### config.mk
export PLATFORM = ihp-sg13g2
export DESIGN_NAME = keypad_entry_ctrl
export DESIGN_NICKNAME = d
export VERILOG_FILES = /design/src/rtl/keypad_entry_ctrl.sv
export SDC_FILE = /design/constraint.sdc
export NUM_CORES = 1
export LEC_CHECK = 0
export ABC_AREA = 1
export BUFFER_PORTS_ARGS = -buffer_cell sg13g2_buf_2
export CAP_MARGIN = 20
export CORE_MARGIN = 18
export CORE_UTILIZATION = 35
export CTS_CLUSTER_DIAMETER = 30
export DETAILED_ROUTE_END_ITERATION = 6
export PLACE_DENSITY = 0.56
export SETUP_SLACK_MARGIN = 0.4
export SLEW_MARGIN = 20
export SYNTH_ARGS = -nofsm -noshare
export SYNTH_HDL_FRONTEND = slang
export SYNTH_SLANG_ARGS = --single-unit
### constraint.sdc
create_clock -name clk -period 2.61 [get_ports clk]
set_input_delay 0.3915 -clock clk [delete_from_list [all_inputs] [get_ports clk]]
set_output_delay 0.3915 -clock clk [all_outputs]
set_load 0.05 [all_outputs]
### src/rtl/keypad_entry_ctrl.sv
// Keypad entry controller: builds a DIGITS-wide BCD setting, offers it to the countdown core over valid/ready, then issues start.
// Optional macro TIME_CHECK_EN rejects a confirm when the entry is zero or the seconds-tens digit exceeds 5.
module keypad_entry_ctrl #(
  parameter int unsigned DIGITS = 4
) (
  input  logic                  clk,
  input  logic                  rst_n,
  input  logic                  keydown_num,
  input  logic [3:0]            num,
  input  logic                  keydown_confirm,
  input  logic                  keydown_clear,
  input  logic                  keydown_start,
  output logic [4*DIGITS-1:0]   entry_bcd,
  output logic                  editing,
  output logic                  load_valid,
  output logic [4*DIGITS-1:0]   load_bcd,
  input  logic                  load_ready,
  output logic                  start_pulse,
  output logic                  key_err
);

  localparam int unsigned W = 4 * DIGITS;

  localparam logic [1:0] S_IDLE  = 2'd0;
  localparam logic [1:0] S_EDIT  = 2'd1;
  localparam logic [1:0] S_LOAD  = 2'd2;
  localparam logic [1:0] S_ARMED = 2'd3;

  logic [1:0]   state_q, state_d;
  logic [W-1:0] entry_q, entry_d;
  logic [W-1:0] lbcd_q, lbcd_d;
  logic         lv_q, lv_d;
  logic         start_q, start_d;
  logic         err_q, err_d;
  logic         editing_q;

  logic         num_sel;
  logic         num_ok;
  logic         confirm_ok;
  logic [W-1:0] num_zext;

  // A digit is only acted on when no higher-priority key arrives in the same cycle.
  assign num_sel  = keydown_num & ~keydown_clear & ~keydown_confirm & ~keydown_start;
  assign num_ok   = (num <= 4'd9);
  assign num_zext = {{(W-4){1'b0}}, num};

`ifdef TIME_CHECK_EN
  assign confirm_ok = (entry_q != '0) && (entry_q[7:4] <= 4'd5);
`else
  assign confirm_ok = 1'b1;
`endif

  always_comb begin
    state_d = state_q;
    entry_d = entry_q;
    lbcd_d  = lbcd_q;
    lv_d    = lv_q;
    start_d = 1'b0;
    err_d   = 1'b0;
    case (state_q)
      S_IDLE: begin
        if (num_sel) begin
          if (num_ok) begin
            entry_d = num_zext;
            state_d = S_EDIT;
          end else begin
            err_d = 1'b1;
          end
        end
      end
      S_EDIT: begin
        if (keydown_clear) begin
          entry_d = '0;
          state_d = S_IDLE;
        end else if (keydown_confirm) begin
          if (confirm_ok) begin
            lbcd_d  = entry_q;
            lv_d    = 1'b1;
            state_d = S_LOAD;
          end else begin
            err_d = 1'b1;
          end
        end else if (num_sel) begin
          if (num_ok) entry_d = {entry_q[W-5:0], num};
          else        err_d   = 1'b1;
        end
      end
      S_LOAD: begin
        if (load_ready) begin
          lv_d    = 1'b0;
          state_d = S_ARMED;
        end
      end
      S_ARMED: begin
        if (keydown_clear) begin
          entry_d = '0;
          state_d = S_IDLE;
        end else if (!keydown_confirm && keydown_start) begin
          start_d = 1'b1;
          state_d = S_IDLE;
        end else if (num_sel) begin
          if (num_ok) begin
            entry_d = num_zext;
            state_d = S_EDIT;
          end else begin
            err_d = 1'b1;
          end
        end
      end
      default: begin
        state_d = S_IDLE;
        lv_d    = 1'b0;
      end
    endcase
  end

  always_ff @(posedge clk or negedge rst_n) begin
    if (!rst_n) begin
      state_q   <= S_IDLE;
      entry_q   <= '0;
      lbcd_q    <= '0;
      lv_q      <= 1'b0;
      start_q   <= 1'b0;
      err_q     <= 1'b0;
      editing_q <= 1'b0;
    end else begin
      state_q   <= state_d;
      entry_q   <= entry_d;
      lbcd_q    <= lbcd_d;
      lv_q      <= lv_d;
      start_q   <= start_d;
      err_q     <= err_d;
      editing_q <= (state_d == S_EDIT);
    end
  end

  assign entry_bcd   = entry_q;
  assign editing     = editing_q;
  assign load_valid  = lv_q;
  assign load_bcd    = lbcd_q;
  assign start_pulse = start_q;
  assign key_err     = err_q;

endmodule

==> summary.txt, run 1 <==
overall die area = 16690 µm²
Data required, critical path = 2.72 ns
post-layout instance count excluding filler cells = 221
number of top-level pins = 47
Sequential Power Share = 0.563
CTS resizes = 0
static leakage = 0.3152 µW
worst hold path cell count = 2
Initial DRC Count = 74
clock transition time at the flip-flop clock pins of the worst setup and hold paths = 0.04 ns
cell-internal power = 1313 µW
dominant synthesized flop cell = dfrbpq_1
Critical Path Sink Type = flop
multiplexer fraction of the synthesized cell area = 0.08955
Clock power frac = 0.134
detailed-route via count = 1211
average detailed-routed wire length per instance = 24.97 µm
number of sinks driven by the clock tree = 38
fraction of the cycle the final worst path needs = 0.5215
post-synthesis instance area = 3039 µm²
total nets after synthesis = 169
result of the run = finished, final reports clean
Worst Hold Class = reg2reg
via-per-instance ratio = 5.480
worst rel slew slack = 0.9109
fraction of synthesized cell area in xor and xnor cells = 0
dominant combinational cell family by area after synthesis = simple AND/OR/NAND/NOR gates
clock latency reported for the late side of the worst-skew pair = 0.22 ns
Metal2 global-route usage = 0.1266
maximum clock frequency = 734.7 MHz
total congestion overflow = 0
critical-path maximum fanout = 8
chip width = 129.2 µm
number of nets in the finished design = 232
Metal3 global-route usage = 0.07740
via count of the first global-routing pass = 1326
Hold Startpoint = load_valid
clock root buffer = buf_4
initial core utilization = 0.3616
Commonest cells post-synth = nand2_1, dfrbpq_1, nand3_1, mux2_1, nand2_2
setup TNS = 0 ns
slew at the pin with the worst max-slew slack = 0.2234 ns
hold buffer count at cts = 0
post-synthesis compound-gate area fraction = 0.01493
first-pass GRT wire length = 8.755 mm
mean cell area of the mapped netlist = 19.23 µm²
top cells by area in the synthesized netlist = dfrbpq_1, nand2_1, mux2_1
biggest area consumer among synthesized cells = dfrbpq_1
Setup Crit Path Kind = in2reg
number of cells after detailed placement = 210
number of inserted diodes = 0
final total power = 1925 µW
data arrival time of the critical path = 1.47 ns
Total Routing Usage GR = 0.04952
post-synthesis simple-gate area fraction = 0.2436
share of cells above drive strength 1 = 0.3348
count of endpoints failing hold in the final timing report = 0
DRC = 0
CTS H-Tree Depth = 3
P_sw = 611.3 µW
most common cell in the netlist = nand2_1
destination of the worst hold path = load_valid
post-synthesis cell type count = 18
flip-flop and latch count after synthesis = 38
tapcells inserted = 0
RePlAce Congestion = 0.4800
Metal4 capacity usage during global routing = 0
pin count of the biggest net entering global routing = 9
minimum period implied by the final worst setup slack = 1.361 ns
part of the power in combinational logic = 0.303
areal power density over the cells = 533.4 nW/µm²
core region area = 8404 µm²
unrepaired setup endpoints after global routing = no
proportion of netlist area held by the largest area contributor = 0.6125
CTS buffer count = 9
flop2flop setup slack = 1.31 ns
setup violators final = 0
startpoint of the worst-slack reg-to-reg timing path = state_q[0]
Post-CTS Setup Repair Bufs = 0
count of maximum capacitance violations = 0
skew final = 0.004527 ns
share of the yosys chip area belonging to registers = 0.6125
Post-Route Hold Slack = 0.3025 ns
TritonCTS clock tree = done
highest ir drop seen on vdd = 3.263 mV
Final Routed Wirelength = 5.519 mm
DRT antenna net count = 0
Crit Reg-Reg Endpoint = entry_bcd[10]
router iterations before antenna repair = 4
CP Launch Type = input pin
vertical extent of the die = 129.2 µm
standard-cell row count = 24
layer carrying the most global-route usage = Metal2
pins over their fanout limit = 0
Post-DP HPWL = 4.301 mm
Syn-to-layout area delta = 18.75%
Syn Inst Count = 158
Net Sw Frac = 0.3176
worst reg2reg path depth = 9
fin. max-slew vios = 0
number of input and output port buffers inserted = 46
antenna violations before repair = 0
CTS Buffer Depth = 2
Warnings, synthesis = 1
## flip-flops by register name, summed over array words and instances (netlist names)
signal / cells
key_err: 1
load_valid: 1
start_pulse: 1
state_q: 2
editing: 1
entry_bcd: 16
load_bcd: 16
## worst max path at each step
| stage | slack [ns] | cells past startpoint | end | from |
|---|---|---|---|---|
| 3_3_place_gp | 1.08 | 11 | entry_bcd[10] | keydown_clear |
| 4_1_cts | 1.25 | 11 | entry_bcd[2] | keydown_clear |
| 3_5_place_dp | 1.02 | 11 | entry_bcd[10] | keydown_clear |
| 5_1_grt | 1.13 | 11 | entry_bcd[10] | keydown_clear |
| 6_report | 1.25 | 11 | entry_bcd[10] | keydown_clear |
| 2_1_floorplan | 1.41 | 10 | entry_bcd[0] | keydown_num |
## worst max-delay path, stage by stage
cell	delay, ns
buf_2	0.07
inv_1	0.03
nand2_1	0.09
nor2_2	0.18
inv_2	0.09
nor2_2	0.08
nor2_2	0.08
nand2_2	0.10
buf_1	0.23
nand2_1	0.09
nand2_1	0.04
## logic make-up (layout without fill, tap and decap cells)
group / Yosys count / after routing
and+or+nand+nor: 86 / 86
DFF: 38 / 38
muxes: 15 / 15
buffers and inverters: 14 / 77
AOI/OAI and AO/OA: 5 / 5
## through the flow
step	util	setup slack (ns)	area, µm²
2_1_floorplan	-	1.408	3039
3_3_place_gp	0.4126	1.077	3467
3_5_place_dp	0.4126	1.016	3467
4_1_cts	0.4294	1.251	3609
5_1_grt	0.4294	1.129	3609
6_report	0.4294	1.249	3609
## power groups by stage
stage               Combinational (µW)  Sequential [µW]  Clock [µW]
detailed placement                 590             1100           0
global route                       632             1100         293
CTS                                594             1090         269
global placement                   590             1100           0
finish                             583             1080         258
floorplan                          197             1310           0
## cells in the final DEF (no fill, tap or decap), types with 2 or more instances in the layout
| cell | synthesis | layout |
|---|---|---|
| o21ai_1 | 4 | 4 |
| dfrbpq_1 | 38 | 38 |
| buf_4 | 2 | 9 |
| buf_2 | 1 | 46 |
| nor2b_1 | 4 | 4 |
| inv_1 | 8 | 10 |
| buf_1 | 1 | 11 |
| nand3_1 | 18 | 18 |
| nor2_1 | 4 | 4 |
| nand2_1 | 39 | 39 |
| mux2_1 | 15 | 15 |
| nand2_2 | 12 | 12 |
| nor2_2 | 6 | 6 |
| nor3_1 | 2 | 2 |
## area by class of cell
type | count | area, µm²
fillers | 519 | 4795
flip-flops and latches | 38 | 1862
multi-input cells | 106 | 1058
repair buffers | 57 | 497.1
clock buffers | 9 | 130.6
inverters | 9 | 50.80
clock inverters | 2 | 10.89
## metal layers
metal | up-vias | routed length (µm)
Metal5 | - | 0
Metal4 | 0 | 44
Metal3 | 4 | 2504
Metal2 | 537 | 2970
Metal1 | 670 | -
Power figures use the tool's default switching activity.
==> inputs of run 2 (changes only) <==
--- a/config.mk
+++ b/config.mk
@@ -12,7 +12,7 @@
 export CORE_UTILIZATION = 35
 export CTS_CLUSTER_DIAMETER = 30
 export DETAILED_ROUTE_END_ITERATION = 6
-export PLACE_DENSITY = 0.56
+export PLACE_DENSITY = 0.58
 export SETUP_SLACK_MARGIN = 0.4
 export SLEW_MARGIN = 20
 export SYNTH_ARGS = -nofsm -noshare
==> constraint.sdc (replaced) <==
create_clock -name clk -period 1.2 [get_ports clk]
set_input_delay 0.18 -clock clk [delete_from_list [all_inputs] [get_ports clk]]
set_output_delay 0.18 -clock clk [all_outputs]
set_load 0.05 [all_outputs]
==> run 2 against run 1 <==
  * Setup slack got worse by 1.0 ns
  * Worst hold slack got worse by 0.16 ns
  * Core utilization increased by 7.6 points
  * Global-route usage increased by 0.23 points
  * First-iteration DRC count decreased by 6.8%
  * Critical path depth decreased by 1
  * Largest cell class unchanged
==> summary.txt, run 2 (synthesis results as in run 1) <==
result of the run = finished, final reports clean
CTS H-Tree Depth = 3
minimum period implied by the final worst setup slack = 0.9564 ns
overall die area = 16690 µm²
antenna violations before repair = 0
number of nets in the finished design = 252
critical path launch point = state_q[0]
leading cell type in the layout, fill and taps excluded = buf_2
final instance area = 4244 µm²
final total power = 4702 µW
number of inserted diodes = 0
Hold Startpoint = num[0]
router iterations before antenna repair = 4
unrepaired setup endpoints after global routing = yes
Total Routing Usage GR = 0.05184
via count of the first global-routing pass = 1414
average detailed-routed wire length per instance = 24.23 µm
Syn-to-layout area delta = 39.64%
data arrival time of the critical path = 1.07 ns
Final Routed Wirelength = 5.840 mm
skew final = 0.007435 ns
clock root buffer = buf_4
Setup WS post-layout = 0.2436 ns
setup violators final = 0
Worst Hold Class = in2reg
fraction of the cycle the final worst path needs = 0.7970
fin. max-slew vios = 0
Post-DP HPWL = 4.302 mm
part of the power in combinational logic = 0.365
Sequential Power Share = 0.516
count of endpoints failing hold in the final timing report = 0
Setup Crit Path Kind = reg2reg
Metal4 WL = 43 µm
pins over their fanout limit = 0
dpl ws = 0.06054 ns
DRT antenna net count = 0
detailed-route via count = 1320
number of sinks driven by the clock tree = 38
TritonCTS clock tree = done
total congestion overflow = 0
areal power density over the cells = 1108 nW/µm²
static leakage = 0.2927 µW
CTS buffer count = 9
hold buffer count at cts = 0
startpoint of the worst-slack reg-to-reg timing path = state_q[0]
critical-path maximum fanout = 5
slew at the pin with the worst max-slew slack = 0.2290 ns
highest-count cells in the layout ignoring fill and taps = buf_2, nand2_2, dfrbpq_1, buf_8
DRC = 0
worst stage delay on the critical path = 0.20 ns
Metal3 routed wirelength = 2.610 mm
initial core utilization = 0.3616
CTS Buffer Depth = 2
core region area = 8404 µm²
standard-cell row count = 24
post-route Metal2 wirelength = 3.186 mm
pin count of the biggest net entering global routing = 9
maximum clock frequency = 1046 MHz
Critical Path Sink Type = flop
crit-path cells = nand2_2, nor2_2, inv_2, nor2_2, nor2_2, buf_1, buf_1, buf_1, nand2_2, nand2_2
CP Launch Type = flop
cell area after placement = 3551 µm²
cell family with the largest share of critical-path delay = simple AND/OR/NAND/NOR gates
setup TNS = 0 ns
number of input and output port buffers inserted = 46
clock latency reported for the late side of the worst-skew pair = 0.23 ns
count of maximum capacitance violations = 0
Data required, critical path = 1.31 ns
Initial DRC Count = 69
worst rel slew slack = 0.9087
via-per-instance ratio = 5.477
Net Sw Frac = 0.3075
share of cells above drive strength 1 = 0.5104
number of top-level pins = 47
first-pass GRT wire length = 9.079 mm
highest ir drop seen on vdd = 17.33 mV
tapcells inserted = 0
cell-internal power = 3256 µW
Worst path slowest cell = dfrbpq_2
worst path bufs/invs = 4
P_sw = 1446 µW
chip width = 129.2 µm
RePlAce Congestion = 0.4849
Clock power frac = 0.119
vertical extent of the die = 129.2 µm
clock transition time at the flip-flop clock pins of the worst setup and hold paths = 0.04 ns
## run 2: cell count changes in the layout (fill, tap and decap cells not counted), sizes merged
cell,change
buf,+20
## run 2: stage by stage
stage,instances,hold WS (ns),utilization
final,241,0.1403,0.5050
after global routing,241,0.1288,0.5050
after CTS,238,0.1246,0.4810
after detailed placement,215,0.2916,0.4225
after global placement,215,0.2857,0.4225
after floorplan,158,0.2770,-
## run 2: worst reg2reg max path: stages (launching register included)
cell and delay [ns]:
dfrbpq_2 0.20, nand2_2 0.07, nor2_2 0.10, inv_2 0.05, nor2_2 0.08, nor2_2 0.08
buf_1 0.07, buf_1 0.06, buf_1 0.07, nand2_2 0.03, nand2_2 0.04
## run 2: cell type report
class | count | area [µm²]
sequential | 38 | 1889
clock inverter | 2 | 10.89
timing repair buffer | 77 | 994.3
clock buffer | 9 | 130.6
fill | 487 | 4160
multi-input combinational | 106 | 1138
inverter | 9 | 81.65
## run 2: power groups by stage
stage          combinational, µW  clock, µW  sequential (µW)
3_5_place_dp                1310          0             2390
4_1_cts                     1610        578             2400
5_1_grt                     1830        631             2470
3_3_place_gp                1310          0             2380
6_report                    1720        559             2430
2_1_floorplan                446          0             2850
## run 2: final timing paths
path / end / slack, ns / cells past startpoint
worst max-delay path: entry_bcd[3] / 0.24 / 10
worst min-delay path: entry_bcd[0] / 0.14 / 3
worst max register to register: entry_bcd[3] / 0.24 / 10
worst min register to register: load_valid / 0.30 / 2
max in group asynchronous: load_bcd[11] / 0.70 / 2
min in group asynchronous: entry_bcd[6] / 0.19 / 1
## run 2: routing by layer
layer / track usage / part of all wire
Metal3: 0.07893 / 0.45
Metal4: 0 / 0.0074
Metal2: 0.1352 / 0.55
Metal5: 0 / 0
## run 2: repair_timing
item                       CTS  global route
setup buffers               12             3
resized for setup           44            40
setup endpoints to repair   44            52
pin swaps                    7             7
gates cloned                 0             0
==> inputs of run 3 (changes only) <==
--- a/config.mk
+++ b/config.mk
@@ -12,7 +12,7 @@
 export CORE_UTILIZATION = 35
 export CTS_CLUSTER_DIAMETER = 30
 export DETAILED_ROUTE_END_ITERATION = 6
-export PLACE_DENSITY = 0.58
+export PLACE_DENSITY = 0.56
 export SETUP_SLACK_MARGIN = 0.4
 export SLEW_MARGIN = 20
 export SYNTH_ARGS = -nofsm -noshare
==> constraint.sdc (replaced) <==
create_clock -name clk -period 0.9 [get_ports clk]
set_input_delay 0.135 -clock clk [delete_from_list [all_inputs] [get_ports clk]]
set_output_delay 0.135 -clock clk [all_outputs]
set_load 0.05 [all_outputs]
==> run 3 against run 2 <==
  * The flow now finishes with violations (negative setup slack)
  * Critical path depth down 4
  * Fmax increased by 3.4%
  * Via count rose by 13%
  * First-iteration DRC count is 5.8% higher
  * Critical endpoint is now load_bcd[7]
  * Power increased by 48%
  * Die area did not move
  * Core utilization increased by 8.5 points
  * Clock power grew 51%
  * Cell count rose by 23%
  * Flip-flop and latch count did not move
  * Clock skew is 0.0028 ns lower
  * Global-route usage up 0.71 points
  * Largest cell class unchanged
==> summary.txt, run 3 (synthesis results as in run 1) <==
result of the run = finished, violations left
violations in the final reports = negative setup slack
fraction of the cycle the final worst path needs = 1.027
Final Routed Wirelength = 6.665 mm
standard-cell row count = 24
fin. max-slew vios = 0
pins over their fanout limit = 0
areal power density over the cells = 1398 nW/µm²
Data required, critical path = 1.01 ns
setup TNS = -0.2885 ns
number of nets in the finished design = 302
clock root buffer = buf_4
highest-count cells in the layout ignoring fill and taps = buf_1, buf_8, dfrbpq_2, nand2_2, nand2_1
antenna violations before repair = 0
number of inserted diodes = 0
count of maximum capacitance violations = 0
worst stage delay on the critical path = 0.20 ns
average detailed-routed wire length per instance = 22.52 µm
skew final = 0.004634 ns
overall die area = 16690 µm²
final instance area = 4961 µm²
tapcells inserted = 0
Worst path slowest cell = dfrbpq_2
number of sinks driven by the clock tree = 38
DRT antenna net count = 0
slew at the pin with the worst max-slew slack = 0.2370 ns
Initial DRC Count = 73
critical-path maximum fanout = 8
Post-DP HPWL = 4.645 mm
vertical extent of the die = 129.2 µm
Syn-to-layout area delta = 63.22%
first-pass GRT wire length = 10.50 mm
Worst Hold Class = in2reg
Storage cell area = 1927 µm²
DRC = 0
TritonCTS clock tree = done
post-layout instance count excluding filler cells = 296
cell area after placement = 3734 µm²
Multi-input gate area = 1134 µm²
RePlAce Congestion = 0.5023
total congestion overflow = 0
number of input and output port buffers inserted = 46
leading cell type in the layout, fill and taps excluded = buf_1
static leakage = 0.2614 µW
share of cells above drive strength 1 = 0.4966
setup violators final = 30
chip width = 129.2 µm
crit-path cells = nand2_2, nor2_2, buf_2, nand2_2, buf_8, mux2_1
CTS Buffer Depth = 2
Setup WS post-layout = -0.02469 ns
via count of the first global-routing pass = 1640
Total Routing Usage GR = 0.05890
via-per-instance ratio = 5.041
count of endpoints failing hold in the final timing report = 0
unrepaired setup endpoints after global routing = yes
data arrival time of the critical path = 1.03 ns
initial core utilization = 0.3616
router iterations before antenna repair = 4
maximum clock frequency = 1081 MHz
Critical Path Sink Type = flop
worst rel slew slack = 0.9055
Post-Route Hold Slack = 0.08578 ns
minimum period implied by the final worst setup slack = 0.9247 ns
CP Launch Type = flop
Setup Crit Path Kind = reg2reg
detailed-route via count = 1492
CTS H-Tree Depth = 3
core region area = 8404 µm²
cell mode on critical path = nand2_2
number of cells after detailed placement = 237
CTS buffer count = 9
highest ir drop seen on vdd = 7.793 mV
clock latency reported for the late side of the worst-skew pair = 0.23 ns
pin count of the biggest net entering global routing = 9
number of top-level pins = 47
number of filler cells placed in the layout = 453
clock transition time at the flip-flop clock pins of the worst setup and hold paths = 0.04 ns
-- run 3: cell count changes in the layout (fill, tap and decap cells not counted) --
cell      previous run  this run
buf_1               21        71
inv_4                1         2
nor2b_2              0         1
nand2_2             30        26
nor3_2               1         2
dfrbpq_1            23         2
buf_8               23        42
nand2_1             21        25
nor3_1               1         0
nor2b_1              4         3
dfrbpq_2            15        36
inv_8                2         1
buf_2               33        18
buf_4                9        10
-- run 3: final cells by class --
type	count	share of cell area
clock inverter	2	0.002195
multi-input combinational	106	0.2286
sequential	38	0.3884
clock buffer	14	0.03365
timing repair buffer	127	0.3321
inverter	9	0.01500
-- run 3: final timing paths --
path	depth (start not counted)	slack [ns]	startpoint	to
worst max-delay path	6	-0.02	state_q[0]	load_bcd[7]
worst min-delay path	3	0.09	num[0]	entry_bcd[0]
worst max register to register	6	-0.02	state_q[0]	load_bcd[7]
max in group asynchronous	2	0.48	rst_n	entry_bcd[14]
min in group asynchronous	2	0.25	rst_n	state_q[0]
worst min register to register	2	0.32	load_valid	load_valid
-- run 3: critical path, delay by kind of cell, from the launching register on --
family | cells | cell delay [ns]
muxes | 1 | 0.14
and+or+nand+nor | 3 | 0.25
DFF | 1 | 0.20
buffers and inverters | 2 | 0.22
-- run 3: stage by stage --
step	utilization	setup slack [ns]	power, µW
6_report	0.5902	-0.02469	6937
5_1_grt	0.5902	-0.08140	7251
4_1_cts	0.5801	-0.01255	6865
3_5_place_dp	0.4443	-0.1031	5025
3_3_place_gp	0.4443	-0.07908	4998
2_1_floorplan	-	-0.02875	4418
-- run 3: where the power goes --
part           internal, µW  switching (µW)
Combinational          1400            1450
Sequential             3010             235
Clock                   435             409
-- run 3: routing by layer --
| layer | up-vias | track usage | wire length [µm] |
|---|---|---|---|
| Metal1 | 816 | - | - |
| Metal2 | 656 | 0.1600 | 3907 |
| Metal3 | 20 | 0.08485 | 2640 |
| Metal4 | 0 | 0 | 118 |
| Metal5 | - | 0 | 0 |
-- run 3: what timing repair did --
| item | CTS | global route |
|---|---|---|
| setup buffers | 37 | 6 |
| resized for setup | 129 | 10 |
| endpoints found under the hold margin | 0 | 0 |
| setup endpoints to repair | 74 | 74 |
| pin swaps | 8 | 8 |
| hold buffers | 0 | 0 |
